### src/rtl/seg7_scan_driver.sv
// Multiplexed multi-digit 7-segment driver: shadow/display double buffer, one-hot digit scan.
// Latency: outputs lag the scan index by 1 cycle; a load appears at the next frame boundary + 1 cycle.
// Backpressure: none; load is accepted every cycle, enable=0 freezes the scan and blanks the pins.
module seg7_scan_driver #(
    parameter int DIGITS         = 4,
    parameter int DIV            = 1000,
    parameter bit HEX_EN         = 1'b0,
    parameter bit SEG_ACTIVE_LOW = 1'b0
) (
    input  logic                clk,
    input  logic                rst,
    input  logic                enable,
    input  logic                load,
    input  logic [4*DIGITS-1:0] digits_in,
    input  logic [DIGITS-1:0]   dp_in,
    input  logic                blank_lz,
    output logic [6:0]          seg,
    output logic                dp,
    output logic [DIGITS-1:0]   an,
    output logic                frame_done
);

    localparam int IW = (DIGITS > 1) ? $clog2(DIGITS) : 1;
    localparam int PW = (DIV > 1) ? $clog2(DIV) : 1;
    localparam logic [IW-1:0] IDX_LAST = IW'(DIGITS - 1);
    localparam logic [PW-1:0] PRE_LAST = PW'(DIV - 1);

    logic [PW-1:0]       presc;
    logic [IW-1:0]       idx;
    logic [4*DIGITS-1:0] shadow_dig;
    logic [DIGITS-1:0]   shadow_dp;
    logic                pending;
    logic [4*DIGITS-1:0] disp_dig;
    logic [DIGITS-1:0]   disp_dp;

    logic [6:0]          seg_q;
    logic                dp_q;
    logic [DIGITS-1:0]   an_q;
    logic                fd_q;

    logic                tick;
    logic                frame_end;
    logic [DIGITS-1:0]   zero_from;
    logic [3:0]          cur_nib;
    logic                cur_dp;
    logic                cur_sup;
    logic [DIGITS-1:0]   an_nxt;
    logic [6:0]          seg_nxt;

    function automatic logic [6:0] glyph(input logic [3:0] code);
        case (code)
            4'h0:    glyph = 7'b1111110;
            4'h1:    glyph = 7'b0110000;
            4'h2:    glyph = 7'b1101101;
            4'h3:    glyph = 7'b1111001;
            4'h4:    glyph = 7'b0110011;
            4'h5:    glyph = 7'b1011011;
            4'h6:    glyph = 7'b1011111;
            4'h7:    glyph = 7'b1110000;
            4'h8:    glyph = 7'b1111111;
            4'h9:    glyph = 7'b1111011;
            4'hA:    glyph = HEX_EN ? 7'b1110111 : 7'b0000000;
            4'hB:    glyph = HEX_EN ? 7'b0011111 : 7'b0000000;
            4'hC:    glyph = HEX_EN ? 7'b1001110 : 7'b0000000;
            4'hD:    glyph = HEX_EN ? 7'b0111101 : 7'b0000000;
            4'hE:    glyph = HEX_EN ? 7'b1001111 : 7'b0000000;
            default: glyph = HEX_EN ? 7'b1000111 : 7'b0000000;
        endcase
    endfunction

    // zero_from[i]: nibble i and every more significant nibble are zero
    always_comb begin : lz_scan
        logic run;
        run       = 1'b1;
        zero_from = '0;
        for (int i = DIGITS - 1; i >= 0; i--) begin
            run          = run & (disp_dig[4*i +: 4] == 4'h0);
            zero_from[i] = run;
        end
    end

    always_comb begin
        tick      = (presc == PRE_LAST);
        frame_end = tick && (idx == IDX_LAST);
        cur_nib   = 4'h0;
        cur_dp    = 1'b0;
        cur_sup   = 1'b0;
        an_nxt    = '0;
        for (int i = 0; i < DIGITS; i++) begin
            if (idx == IW'(i)) begin
                cur_nib   = disp_dig[4*i +: 4];
                cur_dp    = disp_dp[i];
                cur_sup   = zero_from[i] && (i != 0);
                an_nxt[i] = 1'b1;
            end
        end
        seg_nxt = (blank_lz && cur_sup) ? 7'b0000000 : glyph(cur_nib);
    end

    always_ff @(posedge clk) begin
        if (rst) begin
            presc      <= '0;
            idx        <= '0;
            shadow_dig <= '0;
            shadow_dp  <= '0;
            pending    <= 1'b0;
            disp_dig   <= '0;
            disp_dp    <= '0;
            seg_q      <= '0;
            dp_q       <= 1'b0;
            an_q       <= '0;
            fd_q       <= 1'b0;
        end else begin
            if (enable) begin
                presc <= tick ? '0 : presc + 1'b1;
                if (tick)
                    idx <= (idx == IDX_LAST) ? '0 : idx + 1'b1;
                if (frame_end && pending) begin
                    disp_dig <= shadow_dig;
                    disp_dp  <= shadow_dp;
                    pending  <= 1'b0;
                end
                seg_q <= seg_nxt;
                dp_q  <= cur_dp;
                an_q  <= an_nxt;
                fd_q  <= frame_end;
            end else begin
                seg_q <= '0;
                dp_q  <= 1'b0;
                an_q  <= '0;
                fd_q  <= 1'b0;
            end
            // A load coinciding with a boundary lands in shadow after the old shadow was copied out
            if (load) begin
                shadow_dig <= digits_in;
                shadow_dp  <= dp_in;
                pending    <= 1'b1;
            end
        end
    end

    assign seg        = SEG_ACTIVE_LOW ? ~seg_q : seg_q;
    assign dp         = SEG_ACTIVE_LOW ? ~dp_q : dp_q;
    assign an         = SEG_ACTIVE_LOW ? ~an_q : an_q;
    assign frame_done = fd_q;

endmodule

### config.mk
export PLATFORM = asap7
export DESIGN_NAME = seg7_scan_driver
export DESIGN_NICKNAME = d
export VERILOG_FILES = /design/src/rtl/seg7_scan_driver.sv
export SDC_FILE = /design/constraint.sdc
export NUM_CORES = 1
export LEC_CHECK = 0
export ABC_AREA = 1
export BUFFER_PORTS_ARGS = -buffer_cell BUFx2_ASAP7_75t_R
export CORE_MARGIN = 2
export CORE_UTILIZATION = 50
export CORNER = TC
export DETAILED_ROUTE_END_ITERATION = 10
export PLACE_DENSITY = 0.71
export SYNTH_ARGS = -nofsm -noshare
export SYNTH_HDL_FRONTEND = slang
export SYNTH_SLANG_ARGS = --single-unit
export TNS_END_PERCENT = 30
### constraint.sdc
# times in ps, capacitances in fF
create_clock -name clk -period 310 [get_ports clk]
set_clock_uncertainty 20 [all_clocks]
set_input_delay 15.5 -clock clk [delete_from_list [all_inputs] [get_ports clk]]
set_output_delay 15.5 -clock clk [all_outputs]
set_load 2 [all_outputs]
==> results.sh <==
export IMPL_status="completed"
export IMPL_wl_per_cell_um=1.405
export IMPL_netlist_instances=374
export IMPL_crit_path_start_kind="flop"
export IMPL_power_density_nw_per_um2=8094
export IMPL_post_dp_hpwl_um=552
export IMPL_min_path_type="input pin to flop"
export IMPL_area_growth_pct=24.88
export IMPL_cts_tree="built"
export IMPL_final_common_cell="BUFx2"
export IMPL_fin_setup_tns_ps=0
export IMPL_seq_power_share_pct=54.9
export IMPL_combPwrFrac_pct=13.4
export IMPL_leakagePower_nw=53.47
export IMPL_reg2regPathDepth=8
export IMPL_netSwitchingFraction_pct=24.55
export IMPL_overflow=0
export IMPL_p_sw_mw=0.1162
export IMPL_irDropWorstVdd_mv=2.200
export IMPL_rr_startpoint="idx[1]"
export IMPL_hold_path_depth=7
export IMPL_final_cell_mix="137 x BUFx2, 68 x INVx1, 65 x DFFHQNx1"
export IMPL_finalSetupViolCount=0
export IMPL_intPower_mw=0.3571
export IMPL_ff2ff_setup_slack_ps=14
export IMPL_synth_seq_cells=66
export IMPL_timing_final_crit_period_ps=296.2
export IMPL_route_vias_total=3259
export IMPL_nets=527
export IMPL_port_buffers=37
export IMPL_grt_max_degree=41
export IMPL_ys_top_cells_by_area="DFFHQNx1 41%, OA21x2 9.4%, NOR2x1 7.8%"
export IMPL_dpl_cell_area_um2=50.55
export IMPL_cpMostUsedCell="AOI21x1"
export IMPL_hold_violations=0
export IMPL_gp_congestion=0.5963
export IMPL_crit_slowest_cell="DFFHQNx1"
export IMPL_clk_latency_ps=63
export IMPL_wl_um=809
export IMPL_hold_path_endpoint="seg[6]"
export IMPL_netlist_area_um2=46.83
export IMPL_end_kind="flop"
export IMPL_rsz0062_at_grt="false"
export IMPL_synth_cell_types=27
export IMPL_synth_avg_cell_area_um2=0.1252
export IMPL_drtIter0Drc=81
export IMPL_cts_sink_count=66
export IMPL_grt_pass1_vias=3120
export IMPL_cts_root_buffer="BUFx2"
export IMPL_start_util_pct=51.56
export IMPL_p_clk_share_pct=31.7
export IMPL_drive_gt1_share_pct=45.26
export IMPL_grt_pass1_wl_um=1357
export IMPL_slew_viol_final=0
export IMPL_crit_type="flop to flop"
export IMPL_drc=0
export IMPL_max_freq_mhz=3376
export IMPL_slowest_delay_ps=66
export IMPL_hold_path_startpoint="blank_lz"
export IMPL_final_antenna_net_count=0
export IMPL_dieArea_um2=187.1
export IMPL_worst_slew_pin_slew_ps=154.6
export IMPL_yosysSeqAreaShare_pct=41.10
export IMPL_finalCritPeriodShare_pct=95.55
export IMPL_firstDrtPassIters=4
export IMPL_post_route_cell_area_um2=58.48
export IMPL_synth_top_area_cell="DFFHQNx1"
export IMPL_h_tree_depth=3
export IMPL_die_w_um=13.68
export IMPL_crit_required_ps=338
export IMPL_rows=35
export IMPL_vias_per_cell=5.658
export IMPL_netlist_area_leader_share_pct=41.10
export IMPL_cts_buffer_depth=2
export IMPL_numCtsBuffers=9
export IMPL_path_clk_slew_ps=31
export IMPL_worst_path_max_fanout=9
export IMPL_r2r_end="seg[3]"
export IMPL_yosysWarnings=1
export IMPL_coreArea_um2=90.83
export IMPL_slew_headroom_pct=51.68
export IMPL_synthesis_nets=399
export IMPL_ios=38
export IMPL_grt_use_total_pct=5.550
export IMPL_worstPathArrival_ps=324
export IMPL_n_antenna_cell=0
export IMPL_path_cells="BUFx3, NAND2x1, INVx2, AOI21x1, AOI21x1, OAI21x1, NAND2x2, AOI21x1"
export IMPL_max_cap_viol_count=0
export IMPL_fp_dieH_um=13.68
==> worst max-delay path by stage <==
stage                  start           end  depth (start not counted)
global placement      idx[1]        seg[3]                          8
CTS                   idx[0]   disp_dig[1]                          7
global route          idx[1]        seg[4]                          8
finish                idx[1]        seg[3]                          8
detailed placement    idx[0]  disp_dig[13]                          7
floorplan           presc[4]   disp_dig[0]                          8
==> critical path: cells and delay by family (launching register included) <==
kind                   cells  cell delay (ps)
AOI/OAI and AO/OA          4               81
DFF                        1               66
and+or+nand+nor            2               52
buffers and inverters      2               59
==> routing by layer <==
layer / vias up / wire length (um) / global-route usage [%]
M5: 0 / 36 / 2.317
M4: 29 / 64 / 2.456
M6: 0 / 0 / 0
M1: 1427 / - / -
M7: - / 0 / 0
M2: 1690 / 332 / 11.93
M3: 113 / 376 / 10.54
==> what timing repair did <==
item,4_1_cts,5_1_grt
hold buffers,84,6
setup buffers,0,0
resized for setup,0,1
endpoints found under the setup margin,0,6
endpoints found under the hold margin,38,6
==> stage by stage <==
stage               worst slack [ps]  total power, mW  hold WS [ps]  util [%]  std cells
floorplan                      38.64           0.3047         6.159         -        374
global placement               13.21           0.3135         22.48     55.65        471
detailed placement             9.288           0.3138         22.71     55.65        471
CTS                            7.145           0.4723       0.08640     63.88        570
global route                   2.748           0.4864         4.830     64.38        576
finish                         13.80           0.4733         8.355     64.38        576
==> state kept, by name, indices dropped and copies added (netlist names) <==
signal	count
disp_dig	16
pending	1
seg	7
presc	10
shadow_dig	16
dp	1
disp_dp	4
frame_done	1
an	4
idx	2
shadow_dp	4
==> final cells by class <==
class	instances	area (um2)
Clock buffer	14	1.283
Clock inverter	1	0.07290
Fill cell	488	32.35
Inverter	71	3.178
Multi-Input combinational cell	221	22.74
Sequential cell	66	19.26
Tap cell	70	2.041
Timing Repair Buffer	133	9.900
==> Yosys cell counts <==
cell type	number
INVx4	1
BUFx3	4
BUFx6f	1
NAND2x2	1
OA21x2	43
AND2x2	28
OAI21x1	30
AOI211x1	1
AOI21x1	21
INVx2	1
AO21x1	2
DFFHQNx1	66
AO32x1	1
INVx1	69
NOR2x1	42
OR3x1	3
NAND3x1	4
AND3x1	13
NOR2x2	2
BUFx12f	2
NOR3x1	5
AND2x4	1
BUFx2	9
AOI22x1	1
AOI221x1	2
NAND2x1	19
OR2x2	2
==> power groups by stage <==
stage | clock network (mW) | logic [mW] | registers (mW)
finish | 0.150 | 0.0633 | 0.260
global route | 0.160 | 0.0666 | 0.260
CTS | 0.151 | 0.0613 | 0.260
detailed placement | 0 | 0.0431 | 0.271
global placement | 0 | 0.0429 | 0.271
floorplan | 0 | 0.0343 | 0.270
==> cells by family after synthesis <==
kind of cell           after synthesis  share of synthesized area [%]
buffers and inverters               87                          10.34
AOI/OAI and AO/OA                  101                          24.25
DFF                                 66                          41.10
and+or+nand+nor                    120                          24.32
No activity file was read; power rests on OpenSTA's default activity.
